[src/rtl/handshake_req_issuer.sv]
// handshake_req_issuer
// Strobe-side front end of a four-phase stb/ack crossing handshake.
// Words arrive on a valid/ready stream, wait in a small FIFO, and each
// word is issued as one four-phase transaction:
//   raise stb -> wait ack high -> drop stb -> wait ack low.
// A REQ phase that waits too long for ack is aborted. The word is
// discarded and a sticky timeout_err flag is raised.
//
// Handshake rule for the input stream: a word transfers on every rising
// clk edge where in_valid and in_ready are both high. in_ready depends
// only on registered FIFO state and never on in_valid, so the upstream
// may hold in_valid/in_data until it sees the transfer.
//
// dbg_state exposes the FSM state: 0 = IDLE, 1 = REQ, 2 = RELEASE.

module handshake_req_issuer #(
    parameter int DATA_W         = 32,
    parameter int DEPTH_LOG2     = 2,
    parameter int SYNC_STAGES    = 2,
    parameter int TIMEOUT_CYCLES = 1024,
    parameter int TO_W           = 11
) (
    input  logic              clk,
    input  logic              rst,
    input  logic              in_valid,
    output logic              in_ready,
    input  logic [DATA_W-1:0] in_data,
    output logic              stb,
    input  logic              ack,
    output logic [DATA_W-1:0] out_data,
    output logic              busy,
    output logic              done,
    output logic              timeout_err,
    input  logic              err_clr,
    output logic [1:0]        dbg_state
);

    localparam int DEPTH = 1 << DEPTH_LOG2;
    localparam bit TO_EN = (TIMEOUT_CYCLES != 0);
    // Last counter value allowed in REQ; the abort fires on this cycle.
    localparam logic [TO_W-1:0] TO_LAST =
        (TIMEOUT_CYCLES == 0) ? '0 : TO_W'(TIMEOUT_CYCLES - 1);

    typedef enum logic [1:0] {
        ST_IDLE    = 2'd0,
        ST_REQ     = 2'd1,
        ST_RELEASE = 2'd2
    } state_t;

    // ------------------------------------------------------------------
    // ack synchronizer
    // ------------------------------------------------------------------
    logic w_ack_s;

    generate
        if (SYNC_STAGES == 0) begin : g_nosync
            assign w_ack_s = ack;
        end else begin : g_sync
            logic [SYNC_STAGES-1:0] r_sync;

            // Shift ack through SYNC_STAGES flops; the last flop is ack_s.
            always_ff @(posedge clk or posedge rst) begin
                if (rst) begin
                    r_sync <= '0;
                end else begin
                    r_sync[0] <= ack;
                    for (int i = 1; i < SYNC_STAGES; i++) begin
                        r_sync[i] <= r_sync[i-1];
                    end
                end
            end

            assign w_ack_s = r_sync[SYNC_STAGES-1];
        end
    endgenerate

    // ------------------------------------------------------------------
    // FIFO
    // ------------------------------------------------------------------
    logic [DATA_W-1:0]   r_mem [DEPTH];
    logic [DEPTH_LOG2:0] r_wr_ptr;
    logic [DEPTH_LOG2:0] r_rd_ptr;
    logic                w_empty;
    logic                w_full;
    logic                w_push;
    logic                w_pop;
    logic [DATA_W-1:0]   w_head;

    // The extra top pointer bit tells a full FIFO from an empty one when
    // the index bits match.
    assign w_empty = (r_wr_ptr == r_rd_ptr);
    assign w_full  = (r_wr_ptr[DEPTH_LOG2] != r_rd_ptr[DEPTH_LOG2]) &&
                     (r_wr_ptr[DEPTH_LOG2-1:0] == r_rd_ptr[DEPTH_LOG2-1:0]);
    assign w_push  = in_valid & ~w_full;
    assign w_head  = r_mem[r_rd_ptr[DEPTH_LOG2-1:0]];

    // Storage array; no reset needed because data is only read when the
    // FIFO is non-empty.
    always_ff @(posedge clk) begin
        if (w_push) begin
            r_mem[r_wr_ptr[DEPTH_LOG2-1:0]] <= in_data;
        end
    end

    // Read/write pointers; push and pop may happen on the same edge.
    always_ff @(posedge clk or posedge rst) begin
        if (rst) begin
            r_wr_ptr <= '0;
            r_rd_ptr <= '0;
        end else begin
            if (w_push) begin
                r_wr_ptr <= r_wr_ptr + 1'b1;
            end
            if (w_pop) begin
                r_rd_ptr <= r_rd_ptr + 1'b1;
            end
        end
    end

    // ------------------------------------------------------------------
    // Transaction FSM
    // ------------------------------------------------------------------
    state_t            r_state;
    logic              r_stb;
    logic              r_done;
    logic              r_err;
    logic              r_aborted;
    logic [TO_W-1:0]   r_to_cnt;
    logic [DATA_W-1:0] r_out_data;
    logic              w_timeout_hit;
    logic              w_abort;

    assign w_timeout_hit = TO_EN && (r_to_cnt == TO_LAST);
    // The word leaves the FIFO when REQ ends, whether acked or aborted.
    assign w_pop   = (r_state == ST_REQ) && (w_ack_s || w_timeout_hit);
    assign w_abort = (r_state == ST_REQ) && !w_ack_s && w_timeout_hit;

    // Four-phase sequencing, timeout abort, done pulse and sticky error.
    always_ff @(posedge clk or posedge rst) begin
        if (rst) begin
            r_state    <= ST_IDLE;
            r_stb      <= 1'b0;
            r_done     <= 1'b0;
            r_err      <= 1'b0;
            r_aborted  <= 1'b0;
            r_to_cnt   <= '0;
            r_out_data <= '0;
        end else begin
            r_done <= 1'b0;
            case (r_state)
                ST_IDLE: begin
                    // A stale ack (e.g. late ack of an aborted word) must
                    // be gone before a new request starts.
                    if (!w_empty && !w_ack_s) begin
                        r_state    <= ST_REQ;
                        r_stb      <= 1'b1;
                        r_to_cnt   <= '0;
                        r_out_data <= w_head;
                    end
                end
                ST_REQ: begin
                    if (w_ack_s) begin
                        r_state <= ST_RELEASE;
                        r_stb   <= 1'b0;
                    end else if (w_timeout_hit) begin
                        r_state   <= ST_RELEASE;
                        r_stb     <= 1'b0;
                        r_aborted <= 1'b1;
                    end else begin
                        r_to_cnt <= r_to_cnt + 1'b1;
                    end
                end
                ST_RELEASE: begin
                    if (!w_ack_s) begin
                        r_state   <= ST_IDLE;
                        r_done    <= ~r_aborted;
                        r_aborted <= 1'b0;
                    end
                end
                default: begin
                    r_state <= ST_IDLE;
                    r_stb   <= 1'b0;
                end
            endcase

            // A new abort outranks a clear arriving on the same cycle.
            if (w_abort) begin
                r_err <= 1'b1;
            end else if (err_clr) begin
                r_err <= 1'b0;
            end
        end
    end

    // ------------------------------------------------------------------
    // Outputs
    // ------------------------------------------------------------------
    assign in_ready    = ~w_full;
    assign stb         = r_stb;
    assign out_data    = r_out_data;
    assign busy        = (r_state != ST_IDLE) | ~w_empty;
    assign done        = r_done;
    assign timeout_err = r_err;
    assign dbg_state   = r_state;

endmodule
[config.mk]
export PLATFORM = asap7
export DESIGN_NAME = handshake_req_issuer
export DESIGN_NICKNAME = d
export VERILOG_FILES = /design/src/rtl/handshake_req_issuer.sv
export SDC_FILE = /design/constraint.sdc
export NUM_CORES = 1
export LEC_CHECK = 0
export BUFFER_PORTS_ARGS = -buffer_cell BUFx4_ASAP7_75t_R
export CORE_MARGIN = 1.5
export CORE_UTILIZATION = 40
export CORNER = BC
export DETAILED_ROUTE_END_ITERATION = 10
export GPL_TIMING_DRIVEN = 1
export HOLD_SLACK_MARGIN = 2.0
export SETUP_SLACK_MARGIN = 5.0
export SYNTH_ARGS = -nofsm -noshare
export SYNTH_HDL_FRONTEND = slang
export SYNTH_SLANG_ARGS = --single-unit
export TNS_END_PERCENT = 10
[constraint.sdc]
# times in ps, capacitances in fF
create_clock -name clk -period 340 [get_ports clk]
set_input_delay 34 -clock clk [delete_from_list [all_inputs] [get_ports clk]]
set_output_delay 34 -clock clk [all_outputs]
set_load 5 [all_outputs]
Word level (Yosys, flattened, before mapping) --
Memories as Yosys holds them, arrays and structs flattened. A register that Yosys moved wholly into a read port is not among the register bits. Index checks and enable logic that the tools add are counted.
Cells by class: add/sub/neg operators 3, $mul 0, div/mod/pow operators 0, $lt $le $gt $ge 0, equal/unequal tests 12, shift-type cells 0, mux-type cells 23, bitwise logic cells 6, reductions and logical operators 18
Operator list (number):
- 11-bit 2-to-1 mux | 3
- 11-bit case mux with 2 select lines | 1
- 1-bit 2-to-1 mux | 12
- 11-bit by 1-bit adder with 11-bit output, second input constant | 1
- 11-bit by 10-bit equality test with 1-bit output, second input constant | 1
- 2-bit != test, second input constant | 5
- 2-bit 2-to-1 mux | 4
- 4-bit AND reduction | 2
- 2-bit nonzero test | 4
- 3-bit by 1-bit adder with 3-bit output, second input constant | 2
- 2-bit case mux with 3 select lines | 1
- 3-bit AND reduction | 2
- 1-bit logical AND | 5
- 1-bit NOT | 4
- 3-bit equality test | 1
- 3-bit != test, second input constant | 1
- 1-bit case mux with 3 select lines | 1
- 2-bit by 1-bit equality test with 1-bit output, second input constant | 1
- 2-bit equality test | 1
- 2-bit equality test, second input constant | 1
- 1-bit zero test | 2
- 2-bit zero test | 1
- 1-bit case mux with 2 select lines | 1
- 2-bit AND reduction | 1
- 4 further kinds | 4
Storage, ports and cells: register bits 25, latch bits 0, RAM bits 128, ROM bits 0, bits of input ports 37, output and inout port bits 39, word-level logic and storage cells 72, memories 1
Memories:
- r_mem | words 4, bits a word 32, read ports 1, clocked after Yosys merged registers in 1, write ports 1, RTL line 80 | logic [DATA_W-1:0] r_mem [DEPTH];

Longest topological paths before layout --
Gate-level depths: netlist of the first run.
depth after elaboration 6, mapped depth 7, mapped depth without buffers 4

Worst setup path before layout of the first run --
No wires, ideal clock.
path kind reg-to-reg, start register r_to_cnt[5], end register r_rd_ptr[1], setup time 14.7 ps, arrival time 182.7 ps, path slack 142.6 ps, stages on the path, launching flop included 6, path buffers 1, period minus slack after synthesis 197.4 ps, cells stage by stage DFFASRHQNx1 > OR5x1 > OR4x2 > BUFx6f > AOI211x1 > XNOR2x2
On the way: cells in the longest elaborated chain, start to end 3
RTL lines:
- from (decl) | RTL line 128 | logic [TO_W-1:0] r_to_cnt;
- from (signal assigned) | RTL line 170 | r_to_cnt <= r_to_cnt + 1'b1;
- 11-bit by 10-bit equality test with 1-bit output | RTL line 133 | assign w_timeout_hit = TO_EN && (r_to_cnt == TO_LAST);
- 1-bit logical OR | RTL line 135 | assign w_pop = (r_state == ST_REQ) && (w_ack_s || w_timeout_hit);
- 1-bit logical AND | RTL line 135
- to (signal assigned) | RTL line 115 | r_rd_ptr <= r_rd_ptr + 1'b1;
- to (decl) | RTL line 82 | logic [DEPTH_LOG2:0] r_rd_ptr;
No other way between the ends. A chain may end at the register's enable or synchronous reset.

Final worst setup path of the first run --
start register r_wr_ptr[1], end memory r_mem[2][21]
On the way: cells in the longest elaborated chain, start to end 6
RTL lines:
- from (decl) | RTL line 81 | logic [DEPTH_LOG2:0] r_wr_ptr;
- from (signal assigned) | RTL line 112 | r_wr_ptr <= r_wr_ptr + 1'b1;
- 2-bit equality test | RTL line 93 | (r_wr_ptr[DEPTH_LOG2-1:0] == r_rd_ptr[DEPTH_LOG2-1:0]);
- 1-bit logical AND | RTL line 92 | assign w_full = (r_wr_ptr[DEPTH_LOG2] != r_rd_ptr[DEPTH_LOG2]) &&
- 1-bit NOT | RTL line 94 | assign w_push = in_valid & ~w_full;
- 1-bit AND | RTL line 94
- 1-bit 2-to-1 mux | RTL line 100 | if (w_push) begin
- 1-bit 2-to-1 mux (not written as such) | RTL line 101 | r_mem[r_wr_ptr[DEPTH_LOG2-1:0]] <= in_data;
- to (decl) | RTL line 80
Parallel ways exist; a longest one is shown, timed or not.

==> results of run 1 <==
==> layout make-up <==
cell class / count / area share (%)
Sequential cell: 185 / 39.7
Multi-Input combinational cell: 539 / 37.9
Timing Repair Buffer: 166 / 9.96
Inverter: 150 / 4.44
Clock buffer: 21 / 2.89
Tap cell: 132 / 2.59
Tie cell: 57 / 1.68
Clock inverter: 10 / 0.825
==> synthesized netlist by cell type, drive strengths merged <==
library cell | number | share of area, %
INV | 150 | 5.0
NAND2 | 134 | 9.0
DFFHQN | 128 | 29
BUF | 74 | 6.3
AO21 | 73 | 5.4
AND3 | 72 | 4.8
OA211 | 64 | 5.7
OAI22 | 64 | 7.2
DFFASRHQN | 57 | 17
OA21 | 39 | 3.1
OR3 | 38 | 2.6
NOR2 | 8 | 0.54
XNOR2 | 8 | 0.99
AND2 | 4 | 0.27
AND4 | 4 | 0.31
XOR2 | 4 | 0.50
AO221 | 3 | 0.34
AO32 | 3 | 0.27
OR4 | 3 | 0.25
OR5 | 3 | 0.27
AOI21 | 2 | 0.18
NAND3 | 2 | 0.25
OA31 | 2 | 0.34
OAI21 | 2 | 0.18
OR2 | 2 | 0.13
AND5 | 1 | 0.090
AO31 | 1 | 0.18
AOI211 | 1 | 0.13
NOR3 | 1 | 0.12
OA22 | 1 | 0.11
TIEHI | 1 | 0.034
==> power by group <==
| group | internal, mW | total [mW] | leakage (nW) | switching [mW] |
|---|---|---|---|---|
| logic | 1.13 | 2.37 | 50.9 | 1.24 |
| registers | 1.49 | 1.74 | 26.6 | 0.245 |
| clock network | 0.375 | 0.710 | 4.89 | 0.335 |
==> worst max-delay path: cells and delay by family (launching register included) <==
kind,cells,cell delay [ps]
AND/OR/NAND/NOR,2,62
flip-flops,1,45
buffers and inverters,3,125
AO/OA/AOI/OAI,1,20
==> registers in the layout, summed over array words and instances (netlist names), 2 cells and up <==
signal and cells:
r_mem 128, out_data 32, r_rd_ptr 3, r_wr_ptr 3
r_to_cnt 11, g_sync.r_sync 2, dbg_state 2
==> per-layer routing <==
layer | GRT usage (%) | share of wire [%] | routed length (um)
M7 | 0 | 0 | 0
M6 | 0 | 0 | 0
M5 | 1.62 | 2.4 | 64
M4 | 2.26 | 7.0 | 187
M3 | 14.3 | 47 | 1260
M2 | 18.1 | 43 | 1160
==> metrics by stage <==
| step | power (mW) | util (%) | cell area (um^2) | setup slack (ps) |
|---|---|---|---|---|
| after floorplan | 3.86 | - | 132 | 143 |
| after global placement | 4.11 | 43.0 | 138 | 64.6 |
| after detailed placement | 4.12 | 43.0 | 138 | 61.9 |
| after CTS | 4.83 | 46.2 | 148 | 64.5 |
| after global routing | 4.98 | 46.3 | 149 | 48.5 |
| final | 4.82 | 46.3 | 149 | 62.9 |
==> logic make-up after synthesis <==
group           Yosys count  share of synthesized area, %
compound gates          255                          23.1
xor+xnor                 12                          1.49
buf+inv                 224                          11.4
flops                   185                          45.3
other cells               1                        0.0336
simple gates            272                          18.7
==> worst min-delay path by stage <==
| stage | depth (start not counted) | slack (ps) | endpoint |
|---|---|---|---|
| global route | 4 | 2 | r_mem[3][12] |
| detailed placement | 1 | 31 | g_sync.r_sync[1] |
| CTS | 4 | 2 | r_mem[1][3] |
| floorplan | 0 | 24 | g_sync.r_sync[0] |
| finish | 4 | 6 | r_mem[3][12] |
| global placement | 1 | 31 | g_sync.r_sync[1] |
==> what timing repair did <==
item | 4_1_cts | 5_1_grt
setup buffers | 0 | 0
hold endpoints to repair | 130 | 9
hold buffers | 66 | 6
endpoints found under the setup margin | 0 | 0
==> out/metrics.csv, run 1 <==
stage,metric,value,unit
drt,detailed-router iteration count before antenna repair,4,
grt,largest net degree at the start of global routing,132,
sta,Hold Fails Final Rpt,0,
worst_setup_path,Worst EP required,395,ps
sta,final worst-path cycle share,81.5,%
worst_setup_path,critical path peak fanout,36,
drt,drt first-iter violations,274,
layout,"commonest non-fill, non-tap cell in the layout",INVx1,
worst_setup_path,"Critical Path, Cell by Cell",BUFx3 > INVx2 > AND2x2 > NAND2x1 > BUFx3 > AO21x2,
floorplan,Initial Util,40.6,%
yosys,Syn Area/Cell,0.137,um^2
worst_setup_path,crit path to,r_mem[2][21],
clocking,Root Driver,BUFx4,
sta,setup TNS,0,ps
worst_setup_path,Setup crit start,r_wr_ptr[1],
worst_setup_path,FF-to-FF End,r_mem[2][21],
clocking,CTS tree,done,
clocking,"CTS clk-pin slew, worst paths",14,ps
sta,RSZ-0062 raised after global routing,false,
drt,via density per instance,6.99,
floorplan,die width,21.0,um
clocking,CTS H-Tree Depth,4,
pwr,Leak,82.4,nW
yosys,netlist area before placement,130,um^2
outcome,status,"complete, no violations",
placed_design,placed cells,1157,
worst_setup_path,crit path DAT,332,ps
grt,GR Overflow Total,0,
sta,Slew Limit Fails,0,
floorplan,core area,320,um^2
drt,Residual DRC,0,
yosys,Syn Inst Count,949,
yosys,"FF+latch count, synth",185,
pwr,pwr dens,32500,nW/um^2
worst_setup_path,cell mode on critical path,BUFx3,
sta,Max-slew headroom,22.6,%
grt,vias in the first global route,7845,
layout,area grow syn2layout,14.2,%
layout,Filler cells,1660,
drt,Avg WL per Cell,2.12,um
worst_setup_path,RR Startpoint,r_wr_ptr[1],
worst_setup_path,crit path kind,register to register,
sta,Worst Max-Slew Pin Slew,248,ps
drt,via count,8807,
floorplan,die area,442,um^2
yosys,Syn. warnings,1,
drt,routed wire length,2.68,mm
layout,fraction of layout cells with a size suffix above 1,33.0,%
floorplan,io pins,76,
grt,gr usage total,7.42,%
worst_setup_path,worst reg2reg path depth,6,
placed_design,Final HPWL DP,1.65,mm
layout,most frequent cells in the layout,"INVx1, NAND2x1, DFFHQNx1, BUFx4, BUFx2",
layout,# diodes,0,
sta,clock skew after layout,4.92,ps
worst_setup_path,max incr delay on CP,48,ps
flow_run,max cap viols,0,
pwr,Max VDD drop,9.26,mV
layout,fin nets,1153,
layout,Finished Layout Cells,1260,
placed_design,RD Place Congestion,0.532,
worst_setup_path,CP endpoint kind,register,
layout,footprint of the multi-input gates,56.3,um^2
clocking,cts bufs inserted,17,
sta,setup violators final,0,
layout,FF/Latch Area,58.9,um^2
min_path,Hold/Removal Path Class,primary input to register,
placed_design,Port Buffers,75,
worst_setup_path,startpoint type of the worst setup path,register,
min_path,HP Start,in_data[12],
clocking,CTS sink cnt,185,
drt,post-route ant nets,0,
clocking,Clock Latency Late Sink,65,ps
clocking,Max Root-Sink Buffers,2,
floorplan,std cell rows,66,
floorplan,Die Y,21.0,um
worst_setup_path,Critical-path top delay cell,BUFx3,
worst_setup_path,"setup slack, reg-to-reg",63,ps
grt,first-pass GRT wire length,4.16,mm
yosys,Yosys cell types,38,
sta,crit path time final,277,ps
clocking,cts repair resizes,0,
yosys,register area share after synthesis,45.3,%
sta,Max Freq,3.61,GHz
sta,hold slack,5.73,ps
Note: power is estimated with default switching activity, not from simulation.
==> run 2, diff against run 1 <==
--- a/config.mk
+++ b/config.mk
@@ -5,6 +5,7 @@
 export SDC_FILE = /design/constraint.sdc
 export NUM_CORES = 1
 export LEC_CHECK = 0
+export ABC_AREA = 1
 export BUFFER_PORTS_ARGS = -buffer_cell BUFx4_ASAP7_75t_R
 export CORE_MARGIN = 1.5
 export CORE_UTILIZATION = 40
==> constraint.sdc (replaced) <==
# times in ps, capacitances in fF
create_clock -name clk -period 225 [get_ports clk]
set_input_delay 22.5 -clock clk [delete_from_list [all_inputs] [get_ports clk]]
set_output_delay 22.5 -clock clk [all_outputs]
set_load 5 [all_outputs]
==> run 2 against run 1 <==
Against the previous run: fmax grew 24%; total power rose by 55%; worst hold slack gained 1.8 ps; highest routed layer unchanged; synthesized cell count grew 19%.
==> out/metrics.csv, run 2 <==
stage,metric,value,unit
outcome,status,"complete, no violations",
min_path,hold endpoint,r_mem[1][4],
layout,fraction of layout cells with a size suffix above 1,27.8,%
clocking,cts bufs inserted,17,
yosys,Yosys cell types,29,
clocking,"CTS clk-pin slew, worst paths",15,ps
min_path,HP Start,in_data[4],
sta,clock skew after layout,4.17,ps
clocking,Max Root-Sink Buffers,2,
floorplan,Initial Util,40.6,%
drt,detailed-router iteration count before antenna repair,3,
worst_setup_path,Worst EP required,284,ps
pwr,pwr dens,43700,nW/um^2
worst_setup_path,RR Startpoint,r_rd_ptr[0],
yosys,netlist area before placement,143,um^2
yosys,most frequent cell after synthesis,NAND2x1,
yosys,most frequent cells after synthesis,"NAND2x1, INVx1, DFFHQNx1",
sta,Slew Limit Fails,0,
drt,post-route ant nets,0,
grt,GRT M3 Usage,13.6,%
worst_setup_path,FF-to-FF End,r_mem[1][17],
yosys,synth top area cells,"DFFHQNx1, NAND2x1, DFFASRHQNx1",
layout,max reg flops,128,
grt,routing usage on M4,1.53,%
grt,largest net degree at the start of global routing,34,
min_path,Hold/Removal Path Class,primary input to register,
sta,crit path time final,224,ps
sta,Max-slew headroom,80.0,%
worst_setup_path,"Critical Path, Cell by Cell",BUFx6f > XOR2x1 > NOR2x2 > AOI21x1 > NAND2x2 > NOR2x2 > BUFx10 > NAND2x2 > NAND2x2,
drt,routed wire length,2.78,mm
worst_setup_path,cell mode on critical path,NAND2x2,
layout,most frequent cells in the layout,"NAND2x1, INVx1, DFFHQNx1, NAND2x2, BUFx2",
drt,M4 WL,154,um
drt,via count,9227,
drt,M2 wire length,1.25,mm
clocking,Clock Latency Late Sink,64,ps
yosys,Syn Area/Cell,0.127,um^2
sta,Max Freq,4.47,GHz
layout,# diodes,0,
clocking,Root Driver,BUFx4,
floorplan,die width,21.9,um
layout,fin nets,1400,
yosys,ys async rst share,30.8,%
grt,vias in the first global route,8622,
drt,Avg WL per Cell,1.83,um
sta,Hold Fails Final Rpt,0,
floorplan,Die Y,21.9,um
floorplan,die area,480,um^2
clocking,CTS sink cnt,185,
yosys,Syn. warnings,1,
min_path,WHS Path Cells,5,
worst_setup_path,CP endpoint kind,register,
placed_design,Port Buffers,75,
sta,Worst Max-Slew Pin Slew,64.0,ps
sta,setup violators final,0,
worst_setup_path,critical path peak fanout,12,
grt,first-pass GRT wire length,4.35,mm
placed_design,RD Place Congestion,0.530,
placed_design,placed inst area,157,um^2
floorplan,io pins,76,
worst_setup_path,startpoint type of the worst setup path,register,
drt,Residual DRC,0,
pwr,total power,7.48,mW
yosys,top-area cell type share of the netlist area,26.1,%
clocking,CTS H-Tree Depth,4,
grt,grt peak-use layer,M2,
layout,footprint of the multi-input gates,71.0,um^2
sta,setup TNS,0,ps
flow_run,max cap viols,0,
grt,GR Overflow Total,0,
layout,area grow syn2layout,19.5,%
floorplan,core area,352,um^2
drt,drt first-iter violations,143,
pwr,Max VDD drop,12.8,mV
worst_setup_path,max incr delay on CP,52,ps
yosys,register area share after synthesis,41.2,%
layout,Filler cells,1849,
placed_design,Final HPWL DP,1.87,mm
yosys,cell taking the most area after synthesis,DFFHQNx1,
worst_setup_path,crit path DAT,282,ps
worst_setup_path,crit path kind,register to register,
drt,routed wl M3,1.32,mm
pwr,Leak,107,nW
clocking,CTS tree,done,
sta,final worst-path cycle share,99.4,%
worst_setup_path,Critical-path top delay cell,DFFASRHQNx1,
yosys,"FF+latch count, synth",185,
grt,gr usage total,7.00,%
sta,RSZ-0062 raised after global routing,true,
layout,final instance area,171,um^2
yosys,Syn Inst Count,1129,
worst_setup_path,worst reg2reg path depth,9,
worst_setup_path,"setup slack, reg-to-reg",1,ps
floorplan,std cell rows,69,
layout,FF/Latch Area,58.9,um^2
grt,M2 Use GR,17.2,%
yosys,ys flop type,DFFHQNx1,
drt,via density per instance,6.09,
layout,"commonest non-fill, non-tap cell in the layout",NAND2x1,
run 2: what timing repair did:
| action | in CTS | in global routing |
|---|---|---|
| hold buffers | 77 | 1 |
| gates resized for setup | 7 | 48 |
| gates cloned | 0 | 5 |
| setup buffers | 2 | 5 |
| setup endpoints to repair | 2 | 135 |
| endpoints found under the hold margin | 152 | 1 |
| pin swaps | 3 | 11 |
run 2: cell type report:
type,count,share of cell area [%]
Clock inverter,9,0.443
Timing Repair Buffer,212,12.4
Clock buffer,23,2.55
Tap cell,138,2.35
Sequential cell,185,34.5
Inverter,189,4.84
Tie cell,57,1.46
Multi-Input combinational cell,701,41.5
run 2: power by group:
group / internal, mW / switching, mW / total (mW)
logic: 1.73 / 2.19 / 3.92
clock network: 0.559 / 0.484 / 1.04
registers: 2.22 / 0.295 / 2.52
total: 4.51 / 2.97 / 7.48
run 2: how the worst max path moves through the flow:
stage	startpoint	endpoint	cells past startpoint
3_3_place_gp	r_rd_ptr[1]	out_data[6]	7
4_1_cts	r_rd_ptr[1]	busy	5
5_1_grt	r_rd_ptr[0]	r_mem[1][17]	9
2_1_floorplan	r_rd_ptr[1]	r_mem[1][10]	9
3_5_place_dp	r_rd_ptr[0]	out_data[25]	7
6_report	r_rd_ptr[0]	r_mem[1][17]	9
run 2: per-layer routing:
layer / share of wire, % / vias to the layer above
M1: - / 3770
M2: 45 / 5113
M3: 47 / 283
M4: 5.5 / 61
M6: 0 / 0
M5: 2.2 / 0
M7: 0 / -
run 2: kinds of logic (layout without fill, tap and decap cells):
family | Yosys count | count (layout) | synth area share [%]
buf+inv | 243 | 433 | 9.94
compound gates | 154 | 154 | 11.2
xor+xnor | 14 | 14 | 1.60
simple gates | 532 | 533 | 36.0
flops | 185 | 185 | 41.2
other cells | 1 | 57 | 0.0306
run 2: per-stage QoR:
stage / std cells / util, % / setup WS [ps] / hold slack [ps]
final: 1514 / 48.6 / 1.35 / 7.53
after detailed placement: 1392 / 44.5 / 9.46 / 28.9
after CTS: 1503 / 47.6 / 2.42 / 2.61
after floorplan: 1185 / - / 18.0 / 12.5
after global placement: 1392 / 44.5 / 8.37 / 28.9
after global routing: 1514 / 48.6 / -4.94 / 2.75
run 2: worst max-delay path: cells and delay by family, from the launching register on:
family                 cells  cell delay, ps
XOR/XNOR                   1              19
AO/OA/AOI/OAI              1              18
AND/OR/NAND/NOR            5              71
flip-flops                 1              52
buffers and inverters      2              46
==> run 3, diff against run 2 <==
--- a/config.mk
+++ b/config.mk
@@ -8,7 +8,7 @@
 export ABC_AREA = 1
 export BUFFER_PORTS_ARGS = -buffer_cell BUFx4_ASAP7_75t_R
 export CORE_MARGIN = 1.5
-export CORE_UTILIZATION = 40
+export CORE_UTILIZATION = 30
 export CORNER = BC
 export DETAILED_ROUTE_END_ITERATION = 10
 export GPL_TIMING_DRIVEN = 1
==> run 3 against run 2 <==
Against the previous run: via count shrank 1.1%; fmax grew 2.2%; critical path depth grew 1; total power grew 4.6%; setup slack gained 4.8 ps.
==> out/metrics.csv, run 3 (synthesized netlist as in run 2, its figures left out) <==
stage,metric,value,unit
outcome,status,"complete, no violations",
sta,Max-slew headroom,72.6,%
sta,hold slack,7.95,ps
placed_design,RD Place Congestion,0.538,
floorplan,io pins,76,
worst_setup_path,crit path DAT,273,ps
floorplan,core area,471,um^2
grt,first-pass GRT wire length,4.51,mm
pwr,Seq pwr share,32.4,%
drt,Avg WL per Cell,1.90,um
grt,routing usage on M4,1.37,%
drt,M4 WL,157,um
worst_setup_path,RR Startpoint,r_rd_ptr[0],
min_path,WHS Path Cells,5,
pwr,Max VDD drop,12.5,mV
layout,max reg flops,128,
sta,final worst-path cycle share,97.2,%
floorplan,die width,24.8,um
worst_setup_path,CP endpoint kind,register,
layout,most frequent cells in the layout,"NAND2x1, INVx1, DFFHQNx1, BUFx2, BUFx4",
grt,GR Overflow Total,0,
pwr,Net Switching,3.00,mW
sta,setup violators final,0,
drt,routed wire length,2.89,mm
drt,routed wl M3,1.37,mm
placed_design,placed cells,1407,
sta,Slew Limit Fails,0,
grt,vias in the first global route,8595,
grt,M2 Use GR,14.1,%
drt,post-route ant nets,0,
layout,footprint of the multi-input gates,70.5,um^2
floorplan,std cell rows,80,
sta,clock skew after layout,5.94,ps
clocking,Clock Latency Late Sink,63,ps
worst_setup_path,Worst EP required,280,ps
sta,Max Freq,4.57,GHz
clocking,CTS sink cnt,185,
min_path,HP Start,err_clr,
pwr,pwr dens,45300,nW/um^2
pwr,Switching Share,38.4,%
grt,GRT M3 Usage,11.1,%
grt,largest net degree at the start of global routing,58,
layout,fin nets,1386,
worst_setup_path,worst reg2reg path depth,10,
floorplan,die area,617,um^2
drt,via count,9124,
layout,"commonest non-fill, non-tap cell in the layout",NAND2x1,
worst_setup_path,startpoint type of the worst setup path,register,
clocking,Root Driver,BUFx8,
sta,crit path time final,219,ps
pwr,share of power burned in the clock network,19.0,%
floorplan,Initial Util,30.4,%
layout,fraction of layout cells with a size suffix above 1,26.7,%
sta,RSZ-0062 raised after global routing,true,
pwr,internal power,4.82,mW
clocking,CTS H-Tree Depth,4,
layout,area grow syn2layout,20.6,%
drt,M2 wire length,1.28,mm
min_path,hold endpoint,timeout_err,
layout,final instance area,173,um^2
grt,grt peak-use layer,M2,
layout,Filler cells,2322,
layout,FF/Latch Area,58.9,um^2
layout,Finished Layout Cells,1522,
grt,gr usage total,5.75,%
min_path,Hold/Removal Path Class,primary input to register,
pwr,total power,7.82,mW
floorplan,Die Y,24.8,um
flow_run,max cap viols,0,
worst_setup_path,"setup slack, reg-to-reg",6,ps
worst_setup_path,crit path kind,register to register,
pwr,Comb power frac,48.6,%
worst_setup_path,critical path peak fanout,18,
clocking,"CTS clk-pin slew, worst paths",11,ps
layout,# diodes,0,
placed_design,placed inst area,157,um^2
drt,detailed-router iteration count before antenna repair,3,
sta,Hold Fails Final Rpt,0,
placed_design,Port Buffers,75,
drt,drt first-iter violations,113,
drt,Residual DRC,0,
clocking,Max Root-Sink Buffers,2,
clocking,cts bufs inserted,17,
worst_setup_path,FF-to-FF End,r_mem[2][14],
drt,via density per instance,5.99,
pwr,Leak,107,nW
placed_design,Final HPWL DP,1.93,mm
sta,Worst Max-Slew Pin Slew,87.8,ps
clocking,CTS tree,done,
sta,setup TNS,0,ps
==> run 3: stage by stage <==
stage,util [%],worst slack (ps)
finish,36.6,6.19
global route,36.6,-1.66
CTS,36.2,4.47
detailed placement,33.3,-2.26
global placement,33.3,-0.127
floorplan,-,18.0
==> run 3: how the worst max path moves through the flow <==
stage                      startpoint  slack (ps)            to  depth (start not counted)
final                     r_rd_ptr[0]           6  r_mem[2][14]                         10
after global routing      r_rd_ptr[0]          -2  r_mem[1][27]                          9
after CTS                 r_wr_ptr[1]           4          busy                          5
after floorplan           r_rd_ptr[1]          18  r_mem[1][10]                          9
after global placement    r_rd_ptr[0]        -0.1   out_data[3]                          7
after detailed placement  r_rd_ptr[0]          -2  out_data[27]                          7
==> run 3: layout make-up <==
class / count / share of cell area [%]
clock inverter: 8 / 0.566
tap: 160 / 2.70
clock buffer: 24 / 4.11
tie: 57 / 1.45
inverter: 189 / 4.80
multi-input combinational: 700 / 40.9
timing repair buffer: 199 / 11.4
sequential: 185 / 34.2
==> run 3: worst max-delay path, cell delays in order (launching register included) <==
cell and delay, ps:
DFFASRHQNx1 51, BUFx6f 19, XOR2x1 19, NOR2x2 14, AOI21x1 16, BUFx3 18, NAND2x2 12, NOR2x2 13
BUFx12f 19, NAND2x1 14, NAND2x1 7
==> run 3: layer usage <==
| layer | vias up | part of all wire (%) |
|---|---|---|
| M6 | 0 | 0 |
| M4 | 62 | 5.4 |
| M3 | 284 | 48 |
| M5 | 0 | 2.5 |
| M7 | - | 0 |
| M1 | 3741 | - |
| M2 | 5037 | 44 |
==> run 3: power by group through the flow <==
| stage | clock [mW] | sequential (mW) | combinational, mW |
|---|---|---|---|
| floorplan | 0 | 2.52 | 3.18 |
| global placement | 0 | 2.57 | 3.68 |
| detailed placement | 0 | 2.57 | 3.69 |
| CTS | 1.50 | 2.54 | 3.76 |
| global route | 1.54 | 2.56 | 4.00 |
| finish | 1.49 | 2.53 | 3.81 |
==> run 3: what timing repair did <==
action	CTS	global route
setup buffers	1	6
gates cloned	0	2
hold buffers	73	1
endpoints found under the hold margin	152	1
setup endpoints to repair	30	65
gates resized for setup	4	24
pin swaps	1	32
